File: src/rtl/sram_fifo_ctrl.sv
// FIFO controller around an external single-port-write / async-read SRAM,
// with a registered output word giving RAM_DEPTH+1 words of capacity.
module sram_fifo_ctrl #(
    parameter int DATA_WIDTH = 16,
    parameter int ADDR_WIDTH = 8
) (
    input  logic                  clk,
    input  logic                  rst_n,
    input  logic                  flush,
    input  logic                  in_valid,
    output logic                  in_ready,
    input  logic [DATA_WIDTH-1:0] in_data,
    output logic                  out_valid,
    input  logic                  out_ready,
    output logic [DATA_WIDTH-1:0] out_data,
    output logic [ADDR_WIDTH-1:0] sram_addr_w,
    output logic [DATA_WIDTH-1:0] sram_data_w,
    output logic                  sram_we,
    output logic [ADDR_WIDTH-1:0] sram_addr_r,
    input  logic [DATA_WIDTH-1:0] sram_data_r,
    output logic [ADDR_WIDTH:0]   level,
    output logic                  full,
    output logic                  empty
);

    localparam int DEPTH = 1 << ADDR_WIDTH;
    localparam logic [ADDR_WIDTH+1:0] CAP = (ADDR_WIDTH+2)'(DEPTH);
    localparam logic [ADDR_WIDTH:0] FULL_LVL = (ADDR_WIDTH+1)'(DEPTH + 1);
    localparam logic [ADDR_WIDTH-1:0] PTR_ONE = (ADDR_WIDTH)'(1);

    logic [ADDR_WIDTH-1:0] wr_ptr;
    logic [ADDR_WIDTH-1:0] rd_ptr;
    logic [ADDR_WIDTH:0]   mem_used;
    logic [ADDR_WIDTH+1:0] occ;
    logic                  run;
    logic                  accept;
    logic                  load;

    // The pending write (sram_we high) already owns an SRAM slot.
    assign occ = {1'b0, mem_used} + (ADDR_WIDTH+2)'(sram_we);
    assign in_ready = run && !flush && (occ < CAP);
    assign accept = in_valid && in_ready;

    // Only committed words are read, so a read never races its own write.
    assign load = (mem_used != '0) && (!out_valid || out_ready);

    assign sram_addr_r = rd_ptr;
    assign level = mem_used
                 + (ADDR_WIDTH+1)'(sram_we)
                 + (ADDR_WIDTH+1)'(out_valid);
    assign full = (level == FULL_LVL);
    assign empty = (level == '0);

    always_ff @(posedge clk or negedge rst_n) begin
        if (!rst_n) begin
            run         <= 1'b0;
            wr_ptr      <= '0;
            rd_ptr      <= '0;
            mem_used    <= '0;
            sram_we     <= 1'b0;
            sram_addr_w <= '0;
            sram_data_w <= '0;
            out_valid   <= 1'b0;
            out_data    <= '0;
        end else if (flush) begin
            run       <= 1'b1;
            wr_ptr    <= '0;
            rd_ptr    <= '0;
            mem_used  <= '0;
            sram_we   <= 1'b0;
            out_valid <= 1'b0;
        end else begin
            run     <= 1'b1;
            sram_we <= accept;
            if (accept) begin
                sram_addr_w <= wr_ptr;
                sram_data_w <= in_data;
                wr_ptr      <= wr_ptr + PTR_ONE;
            end
            // The pending write commits as its sram_we cycle ends.
            mem_used <= mem_used
                      + (ADDR_WIDTH+1)'(sram_we)
                      - (ADDR_WIDTH+1)'(load);
            if (load) begin
                out_data  <= sram_data_r;
                out_valid <= 1'b1;
                rd_ptr    <= rd_ptr + PTR_ONE;
            end else if (out_ready) begin
                out_valid <= 1'b0;
            end
        end
    end

endmodule

File: config.mk
export PLATFORM = asap7
export DESIGN_NAME = sram_fifo_ctrl
export DESIGN_NICKNAME = d
export VERILOG_FILES = /design/src/rtl/sram_fifo_ctrl.sv
export SDC_FILE = /design/constraint.sdc
export NUM_CORES = 1
export LEC_CHECK = 0
export BUFFER_PORTS_ARGS = -buffer_cell BUFx2_ASAP7_75t_R
export CORE_AREA = 1 1 10.2 14.9
export CORNER = BC
export CTS_CLUSTER_SIZE = 28
export DETAILED_ROUTE_END_ITERATION = 16
export DIE_AREA = 0 0 11.2 15.9
export PLACE_DENSITY = 0.7
export RECOVER_POWER = 100
export SYNTH_ARGS = -nofsm -noshare
export SYNTH_HDL_FRONTEND = slang
export SYNTH_SLANG_ARGS = --single-unit
File: constraint.sdc
# times in ps, capacitances in fF
create_clock -name clk -period 230 [get_ports clk]
set_input_delay 46 -clock clk [delete_from_list [all_inputs] [get_ports clk]]
set_output_delay 46 -clock clk [all_outputs]
set_load 2 [all_outputs]
==> impl_metrics.env, run 1 <==
export IMPL_yosysUniqueCellTypes=34
export IMPL_ys_warn_count=1
export IMPL_overflow=0
export IMPL_synthFlopType="DFFASRHQNx1"
export IMPL_placed_cell_area_sq_um=68.5
export IMPL_skew_ps=4.03
export IMPL_synthTopCellsByArea="DFFASRHQNx1, INVx1, NOR2x1"
export IMPL_most_common_layout_cells="BUFx2, TIEHIx1, DFFASRHQNx1"
export IMPL_synth_seq_cells=68
export IMPL_fin_setup_tns_ps=-843
export IMPL_gp_congestion=0.535
export IMPL_worstPathRequired_ps=184
export IMPL_initial_utilization_pct=42.7
export IMPL_cts_sinks=68
export IMPL_areaGrowthSynthToFinish_pct=33.9
export IMPL_dieWidth_microns=11.2
export IMPL_grt_max_degree=28
export IMPL_worst_ep_arrival_time_ps=249
export IMPL_synth_top_cell_area_share_pct=48.0
export IMPL_clk_pin_slew_ps=17
export IMPL_nNetsFinal=619
export IMPL_routed_wl_m3_microns=593
export IMPL_failed_checks="negative setup slack"
export IMPL_maxSlewViolCount=0
export IMPL_stdcell_area_sq_um=71.9
export IMPL_viasPerCell=5.76
export IMPL_rsz0062_at_grt="true"
export IMPL_crit_fanout=4
export IMPL_coreArea_sq_um=126
export IMPL_maxCapViolCount=0
export IMPL_htree_levels=3
export IMPL_wl_per_cell_microns=1.63
export IMPL_via_count=3967
export IMPL_die_area_sq_um=178
export IMPL_ys_async_sr_fraction_pct=100
export IMPL_dp_cells=660
export IMPL_wl_m2_microns=381
export IMPL_relSlewSlack_pct=73.3
export IMPL_ant_nets=0
export IMPL_syn_area_sq_um=53.7
export IMPL_cts_tree="done"
export IMPL_p_leak_nw=38.1
export IMPL_drt_initial_drc_count=61
export IMPL_wl_m4_microns=93
export IMPL_ir_worst_vdd_mv=7.57
export IMPL_place_hpwl_microns=853
export IMPL_clockBufferDepth=2
export IMPL_layout_commonest_cell="BUFx2"
export IMPL_timing_final_ws_setup_ps=-64.7
export IMPL_n_antenna_cell=0
export IMPL_grt_pass1_wl_microns=1790
export IMPL_crit_path_start="sram_we$_DFF_PN0_"
export IMPL_tightest_slew_ps=85.4
export IMPL_endpoint_kind="output port"
export IMPL_dpl_worst_slack_ps=-16.6
export IMPL_min_period_ps=295
export IMPL_cts_buffers=9
export IMPL_hp_class="in2async"
export IMPL_reg2reg_from="mem_used[0]$_DFF_PN0_"
export IMPL_finalHoldViolCount=0
export IMPL_setup_viol=57
export IMPL_die_h_microns=15.9
export IMPL_path_class="reg2out"
export IMPL_firstDrtPassIters=3
export IMPL_cts_root_buf="BUFx4"
export IMPL_netlist_instances=374
export IMPL_totalWireLength_microns=1130
export IMPL_status="finished, violations left"
export IMPL_io_pins=99
export IMPL_nFillCells=693
export IMPL_clk_latency_ps=47
export IMPL_grt_usage_pct=7.86
export IMPL_grt_pass1_vias=3868
export IMPL_layout_drive_gt1_share_pct=44.6
export IMPL_stdcell_count=689
export IMPL_std_cell_rows=51
export IMPL_p_per_area_nw_per_um2=32500
export IMPL_syn_avg_cell_area_sq_um=0.143
export IMPL_synth_largest_area_cell="DFFASRHQNx1"
export IMPL_worstSetupStartpointType="flop"
export IMPL_clock_fmax_mhz=3390
export IMPL_port_buffers=98
export IMPL_fin_crit_sh_pct=128
export IMPL_post_route_drc_count=0
export IMPL_seq_area_frac_synth_pct=48.0
==> Yosys cell counts (2+ instances only) <==
master and count:
OAI21x1 8, NOR2x1 28, AOI211x1 3, NAND2x1 10, XOR2x2 5, OR2x2 23, XNOR2x2 11, BUFx6f 4
BUFx2 9, AO21x1 23, OR4x1 7, INVx3 2, OA21x2 23, BUFx4f 2, AND4x1 2, BUFx3 7
INVx1 57, OR3x1 14, OA211x2 5, AOI21x1 9, AND3x1 14, AND2x2 21, NOR3x1 4, DFFASRHQNx1 68
NAND3x1 3, OR5x1 4
==> registers in the layout, summed over array words and instances, names as in the netlist <==
signal       cells
sram_data_w     16
sram_addr_w      8
wr_ptr           8
sram_addr_r      8
mem_used         9
run              1
sram_we          1
out_data        16
out_valid        1
==> critical path: stages, from the launching register on <==
cell	delay, ps
DFFASRHQNx1	44
BUFx3	19
MAJx2	22
OR4x1	36
OR3x1	25
AOI221x1	15
AND4x2	27
BUFx3	14
==> per-layer routing <==
layer	vias to the layer above	part of all wire, %	GRT usage (%)
M1	1545	-	-
M2	2163	34	15.5
M6	0	0	0
M7	-	0	0
M4	54	8.3	2.27
M5	0	5.2	3.27
M3	205	53	17.2
==> timing repair <==
item                                    4_1_cts  5_1_grt
hold buffers                                  0        0
resized for setup                            17       12
pin swaps                                    20        9
setup buffers                                 6        7
gates cloned                                  0        2
endpoints found under the setup margin       28       39
==> logic make-up (layout without fill, tap and decap cells) <==
family | after synthesis | after routing | share of synthesized area, %
adder cells (fa/ha/maj) | 1 | 1 | 0.245
buffers and inverters | 81 | 226 | 8.80
other | 1 | 69 | 0.0815
XOR/XNOR | 17 | 17 | 5.11
flip-flops | 68 | 68 | 48.0
AO/OA/AOI/OAI | 73 | 73 | 14.5
AND/OR/NAND/NOR | 133 | 133 | 23.2
==> through the flow <==
stage | hold WS (ps) | utilization [%] | total power [W]
2_1_floorplan | 29.1 | - | 0.00158
3_3_place_gp | 42.3 | 54.5 | 0.00189
3_5_place_dp | 43.3 | 54.5 | 0.00191
4_1_cts | 8.31 | 56.7 | 0.00230
5_1_grt | 6.80 | 57.2 | 0.00242
6_report | 8.22 | 57.2 | 0.00233
==> power breakdown <==
| part | internal (W) | switching (W) |
|---|---|---|
| sequential | 0.000583 | 0.0000864 |
| clock | 0.000187 | 0.000157 |
| combinational | 0.000681 | 0.000638 |
| total | 0.00145 | 0.000881 |
==> path summary, 6_finish.rpt <==
path                                              endpoint  slack [ps]  cells after the start
worst max-delay path                                  full         -65                      7
max in group asynchronous            wr_ptr[0]$_DFFE_PN0P_         142                      2
min in group clk                  out_data[14]$_DFFE_PN0P_          11                      2
worst min-delay path               out_data[0]$_DFFE_PN0P_           8                      1
worst max register to register  sram_data_w[9]$_DFFE_PN0P_         -12                      7
worst min register to register  sram_addr_w[5]$_DFFE_PN0P_          42                      1
==> area by class of cell <==
class / instances / area (sq um) / share of cell area [%]
timing repair buffer: 151 / 12.4 / 17.2
inverter: 59 / 2.62 / 3.65
clock inverter: 2 / 0.175 / 0.243
tie: 69 / 3.02 / 4.20
tap: 102 / 2.97 / 4.14
multi-input combinational: 224 / 23.2 / 32.3
sequential: 68 / 25.8 / 35.9
clock buffer: 14 / 1.71 / 2.37
(Power assumes the default switching activity.)
==> run 2, diff against run 1 <==
--- a/config.mk
+++ b/config.mk
@@ -11,8 +11,9 @@
 export CTS_CLUSTER_SIZE = 28
 export DETAILED_ROUTE_END_ITERATION = 16
 export DIE_AREA = 0 0 11.2 15.9
-export PLACE_DENSITY = 0.7
+export PLACE_DENSITY = 0.67
 export RECOVER_POWER = 100
+export REMOVE_ABC_BUFFERS = 1
 export SYNTH_ARGS = -nofsm -noshare
 export SYNTH_HDL_FRONTEND = slang
 export SYNTH_SLANG_ARGS = --single-unit
==> constraint.sdc (replaced) <==
# times in ps, capacitances in fF
create_clock -name clk -period 302 [get_ports clk]
set_input_delay 60.4 -clock clk [delete_from_list [all_inputs] [get_ports clk]]
set_output_delay 60.4 -clock clk [all_outputs]
set_load 2 [all_outputs]
==> run 2 against run 1 <==
The run still ends with negative setup slack unresolved. First-iteration DRC count is 9.8% higher. Via count decreased by 1.8%. Cell count decreased by 2.8%. Critical path depth rose by 1. Wire length is 1.2% lower. Largest power group unchanged. Die area unchanged. Worst hold slack improved by 16 ps. Register-to-register slack better by 41 ps. Utilization shrank 1.6 points.
==> impl_metrics.env, run 2 (synthesized netlist as in run 1, its figures left out) <==
export IMPL_ir_worst_vdd_mv=5.53
export IMPL_min_period_ps=311
export IMPL_die_area_sq_um=178
export IMPL_p_leak_nw=36.2
export IMPL_skew_ps=3.02
export IMPL_cts_sinks=68
export IMPL_min_from="sram_data_r[11]"
export IMPL_worstPathRequired_ps=242
export IMPL_clk_latency_ps=46
export IMPL_die_h_microns=15.9
export IMPL_layout_drive_gt1_share_pct=42.6
export IMPL_timing_final_ws_setup_ps=-9.46
export IMPL_clk_pin_slew_ps=17
export IMPL_tightest_slew_ps=228
export IMPL_firstDrtPassIters=4
export IMPL_status="finished, violations left"
export IMPL_seq_area_sq_um=25.8
export IMPL_power_w=0.00170
export IMPL_areaGrowthSynthToFinish_pct=30.1
export IMPL_post_route_drc_count=0
export IMPL_ant_nets=0
export IMPL_wl_per_cell_microns=1.66
export IMPL_cts_buffers=9
export IMPL_hold_depth=2
export IMPL_multi_input_area_sq_um=23.1
export IMPL_reg2reg_from="mem_used[3]$_DFF_PN0_"
export IMPL_dieWidth_microns=11.2
export IMPL_drt_initial_drc_count=67
export IMPL_top_regs="out_data: 16 flops, sram_data_w: 16 flops, mem_used: 9 flops"
export IMPL_cts_tree="done"
export IMPL_maxCapViolCount=0
export IMPL_slowest_stage="DFFASRHQNx1"
export IMPL_clockBufferDepth=2
export IMPL_path_class="reg2out"
export IMPL_rsz0062_at_grt="true"
export IMPL_grt_pass1_vias=3742
export IMPL_totalWireLength_microns=1110
export IMPL_nFillCells=689
export IMPL_worstSetupStartpointType="flop"
export IMPL_via_count=3897
export IMPL_finalHoldViolCount=0
export IMPL_hp_class="in2reg"
export IMPL_fin_util_pct=55.6
export IMPL_reg2reg_depth=9
export IMPL_cts_root_buf="BUFx4"
export IMPL_relSlewSlack_pct=28.9
export IMPL_fin_crit_sh_pct=103
export IMPL_port_buffers=98
export IMPL_io_pins=99
export IMPL_initial_utilization_pct=42.7
export IMPL_place_hpwl_microns=810
export IMPL_layout_commonest_cell="BUFx2"
export IMPL_n_antenna_cell=0
export IMPL_crit_fanout=2
export IMPL_failed_checks="negative setup slack"
export IMPL_most_common_layout_cells="BUFx2, TIEHIx1, DFFASRHQNx1"
export IMPL_grt_max_degree=69
export IMPL_maxSlewViolCount=0
export IMPL_grt_pass1_wl_microns=1750
export IMPL_worst_ep_arrival_time_ps=251
export IMPL_path_cells="BUFx6f -> OR5x1 -> NOR2x1 -> XNOR2x2 -> XNOR2x1 -> INVx3 -> AND4x2 -> BUFx3"
export IMPL_holdPathEnd="out_data[11]$_DFFE_PN0P_"
export IMPL_coreArea_sq_um=126
export IMPL_viasPerCell=5.82
export IMPL_overflow=0
export IMPL_nNetsFinal=600
export IMPL_setup_viol=2
export IMPL_max_stage_delay_ps=47
export IMPL_std_cell_rows=51
export IMPL_p_per_area_nw_per_um2=24400
export IMPL_clock_fmax_mhz=3210
export IMPL_reg2reg_to="out_data[8]$_DFFE_PN0P_"
export IMPL_htree_levels=3
export IMPL_endpoint_kind="output port"
export IMPL_gp_congestion=0.537
export IMPL_cts_hold_fix_buffers=0
export IMPL_grt_usage_pct=7.74
export IMPL_dpl_worst_slack_ps=33.2
export IMPL_worst_r2r_setup_slack_ps=29
run 2: changes by cell type in the layout (fill, tap and decap cells not counted), sizes merged:
cell,change
BUF,-19
run 2: worst max-delay path: cells and delay by family (launching register included):
kind,cells,cell delay [ps]
buf+inv,3,38
xor+xnor,2,49
simple gates,3,69
flops,1,47
run 2: worst max path at each step:
| stage | start | to | depth (start not counted) |
|---|---|---|---|
| 6_report | mem_used[3]$_DFF_PN0_ | full | 8 |
| 3_3_place_gp | mem_used[0]$_DFF_PN0_ | full | 7 |
| 2_1_floorplan | mem_used[2]$_DFF_PN0_ | full | 6 |
| 4_1_cts | mem_used[3]$_DFF_PN0_ | full | 8 |
| 5_1_grt | mem_used[3]$_DFF_PN0_ | full | 8 |
| 3_5_place_dp | mem_used[0]$_DFF_PN0_ | full | 7 |
run 2: timing repair:
item	in CTS	in global routing
setup buffers	12	3
resized for setup	6	1
setup endpoints to repair	3	3
pin swaps	9	5
run 2: metal layers:
metal	share of wire, %	wire [microns]	up-vias	global-route usage [%]
M7	0	0	-	0
M6	0	0	0	0
M5	5.8	65	0	3.55
M4	7.7	86	61	2.45
M3	52	579	217	16.7
M2	34	381	2111	15.0
M1	-	-	1508	-
run 2: area by class of cell:
class | count | area share (%)
sequential | 68 | 36.9
multi-input combinational | 224 | 33.1
timing repair buffer | 132 | 14.8
tie | 69 | 4.32
tap | 102 | 4.26
inverter | 59 | 3.78
clock buffer | 14 | 2.59
clock inverter | 2 | 0.230
run 2: metrics by stage:
step | hold slack [ps] | setup TNS, ps | instance area (sq um) | std cells
finish | 24.3 | -13.9 | 69.8 | 670
global route | 21.7 | -29.6 | 69.8 | 670
CTS | 23.2 | -15.0 | 69.6 | 667
detailed placement | 42.1 | 0 | 66.4 | 639
global placement | 41.6 | 0 | 66.4 | 639
floorplan | 40.4 | -0.464 | 54.5 | 420
run 2: where the power goes:
part	internal, W	switching [W]
clock	0.000153	0.000124
combinational	0.000450	0.000464
sequential	0.000444	0.0000664
total	0.00105	0.000654
==> run 3, diff against run 2 <==
--- a/config.mk
+++ b/config.mk
@@ -6,14 +6,14 @@
 export NUM_CORES = 1
 export LEC_CHECK = 0
 export BUFFER_PORTS_ARGS = -buffer_cell BUFx2_ASAP7_75t_R
-export CORE_AREA = 1 1 10.2 14.9
+export CORE_AREA = 1 1 10.6 15.5
 export CORNER = BC
 export CTS_CLUSTER_SIZE = 28
 export DETAILED_ROUTE_END_ITERATION = 16
-export DIE_AREA = 0 0 11.2 15.9
-export PLACE_DENSITY = 0.67
+export DIE_AREA = 0 0 11.6 16.5
 export RECOVER_POWER = 100
 export REMOVE_ABC_BUFFERS = 1
 export SYNTH_ARGS = -nofsm -noshare
 export SYNTH_HDL_FRONTEND = slang
 export SYNTH_SLANG_ARGS = --single-unit
+export TNS_END_PERCENT = 1
==> run 3 against run 2 <==
The flow still finishes with violations (negative setup slack). Sequential share of layout area is 0.22 points higher. Clock-buffer cell count is 1 lower. Register-to-register slack worse by 3 ps. Clock power is 13% lower. Largest power group unchanged.
==> impl_metrics.env, run 3 (synthesized netlist as in run 1, its figures left out) <==
export IMPL_status="finished, violations left"
export IMPL_failed_checks="negative setup slack"
export IMPL_ant_nets=0
export IMPL_seq_power_share_pct=30.5
export IMPL_n_antenna_cell=0
export IMPL_dieWidth_microns=11.6
export IMPL_cts_buffers=9
export IMPL_die_h_microns=16.5
export IMPL_fin_util_pct=50.7
export IMPL_placed_cell_area_sq_um=66.7
export IMPL_port_buffers=98
export IMPL_power_w=0.00167
export IMPL_wl_per_cell_microns=1.64
export IMPL_timing_hold_ws_ps=26.2
export IMPL_maxSlewViolCount=0
export IMPL_skew_ps=3.43
export IMPL_nFillCells=760
export IMPL_finalHoldViolCount=0
export IMPL_ir_worst_vdd_mv=4.95
export IMPL_holdPathEnd="out_data[4]$_DFFE_PN0P_"
export IMPL_cts_root_buf="BUFx4"
export IMPL_hp_class="in2reg"
export IMPL_initial_utilization_pct=39.2
export IMPL_cts_sinks=68
export IMPL_rsz0062_at_grt="true"
export IMPL_reg2reg_from="mem_used[3]$_DFF_PN0_"
export IMPL_clk_pin_slew_ps=16
export IMPL_p_switching_w=0.000640
export IMPL_worst_r2r_setup_slack_ps=26
export IMPL_layout_drive_gt1_share_pct=42.2
export IMPL_worstSetupStartpointType="flop"
export IMPL_clockBufferDepth=2
export IMPL_most_common_layout_cells="BUFx2, TIEHIx1, DFFASRHQNx1"
export IMPL_fin_crit_sh_pct=103
export IMPL_firstDrtPassIters=2
export IMPL_htree_levels=3
export IMPL_comb_power_share_pct=55.1
export IMPL_hold_depth=2
export IMPL_die_area_sq_um=191
export IMPL_layout_commonest_cell="BUFx2"
export IMPL_cts_tree="done"
export IMPL_crit_fanout=5
export IMPL_stdcell_area_sq_um=69.4
export IMPL_clk_latency_ps=46
export IMPL_internal_power_w=0.00103
export IMPL_via_count=3833
export IMPL_swShare_pct=38.4
export IMPL_maxCapViolCount=0
export IMPL_relSlewSlack_pct=56.3
export IMPL_grt_max_degree=38
export IMPL_grt_pass1_vias=3730
export IMPL_drt_initial_drc_count=112
export IMPL_totalWireLength_microns=1100
export IMPL_cts_hold_fix_buffers=0
export IMPL_post_route_drc_count=0
export IMPL_top_regs="out_data: 16 flops, sram_data_w: 16 flops, mem_used: 9 flops"
export IMPL_io_pins=99
export IMPL_worst_ep_arrival_time_ps=250
export IMPL_clock_fmax_mhz=3220
export IMPL_dp_cells=645
export IMPL_min_period_ps=310
export IMPL_timing_final_ws_setup_ps=-8.42
export IMPL_grt_usage_pct=7.17
export IMPL_std_cell_rows=53
export IMPL_reg2reg_depth=7
export IMPL_viasPerCell=5.72
export IMPL_nNetsFinal=598
export IMPL_p_per_area_nw_per_um2=24000
export IMPL_setup_viol=3
export IMPL_areaGrowthSynthToFinish_pct=29.3
export IMPL_worstPathRequired_ps=242
export IMPL_tightest_slew_ps=140
export IMPL_stdcell_count=670
export IMPL_p_leak_nw=35.2
export IMPL_coreArea_sq_um=137
export IMPL_path_class="reg2out"
export IMPL_min_from="sram_data_r[4]"
export IMPL_pwr_share_clk_pct=14.4
export IMPL_gp_congestion=0.517
export IMPL_place_hpwl_microns=824
export IMPL_seq_area_sq_um=25.8
export IMPL_endpoint_kind="output port"
export IMPL_multi_input_area_sq_um=23.1
export IMPL_reg2reg_to="mem_used[6]$_DFF_PN0_"
export IMPL_overflow=0
export IMPL_grt_pass1_wl_microns=1760
run 3: changes by cell type in the layout (fill, tap and decap cells not counted):
cell    before  now
BUFx3       33   28
BUFx2       97  100
INVx4        1    0
BUFx12       2    1
run 3: final cells by class:
cell class,count,area share (%)
well taps,106,4.45
clock inverters,1,0.105
flip-flops and latches,68,37.1
repair buffers,130,14.6
tie cells,69,4.35
multi-input cells,224,33.3
clock buffers,13,2.27
inverters,59,3.80
run 3: per-layer routing:
layer	global-route usage [%]	vias up	routed length, microns
M7	0	-	0
M6	0	0	0
M5	3.07	0	65
M4	2.02	67	82
M3	15.9	201	571
M2	13.9	2064	376
M1	-	1501	-
run 3: what timing repair did:
item / in CTS / in global routing
endpoints found under the setup margin: 2 / 3
resized for setup: 5 / 0
setup buffers: 7 / 4
pin swaps: 10 / 4
gates cloned: 0 / 0
run 3: power by group through the flow:
stage	sequential [W]	combinational, W	clock, W
3_5_place_dp	0.000516	0.000896	0
2_1_floorplan	0.000548	0.000600	0
6_report	0.000509	0.000918	0.000240
4_1_cts	0.000509	0.000917	0.000245
3_3_place_gp	0.000515	0.000891	0
5_1_grt	0.000515	0.000960	0.000255
run 3: how the worst max path moves through the flow:
stage                               start  endpoint  slack, ps  depth (start not counted)
detailed placement      sram_we$_DFF_PN0_      full         31                          8
finish                  sram_we$_DFF_PN0_      full         -8                          7
CTS                 mem_used[3]$_DFF_PN0_      full        -10                          8
global placement        sram_we$_DFF_PN0_      full         33                          8
global route            sram_we$_DFF_PN0_      full        -18                          7
floorplan           mem_used[2]$_DFF_PN0_      full       -0.5                          6
run 3: worst max-delay path: stages, from the launching register on:
cell and delay [ps]:
DFFASRHQNx1 44, BUFx3 20, MAJx2 26, OR4x2 37, OR3x1 23, AOI221x1 14, AND4x2 27, BUFx3 14
run 3: metrics by stage:
stage,worst slack (ps),setup TNS (ps)
after CTS,-10.5,-14.2
final,-8.42,-11.9
after detailed placement,31.3,0
after global placement,32.8,0
after global routing,-17.7,-38.3
after floorplan,-0.464,-0.464
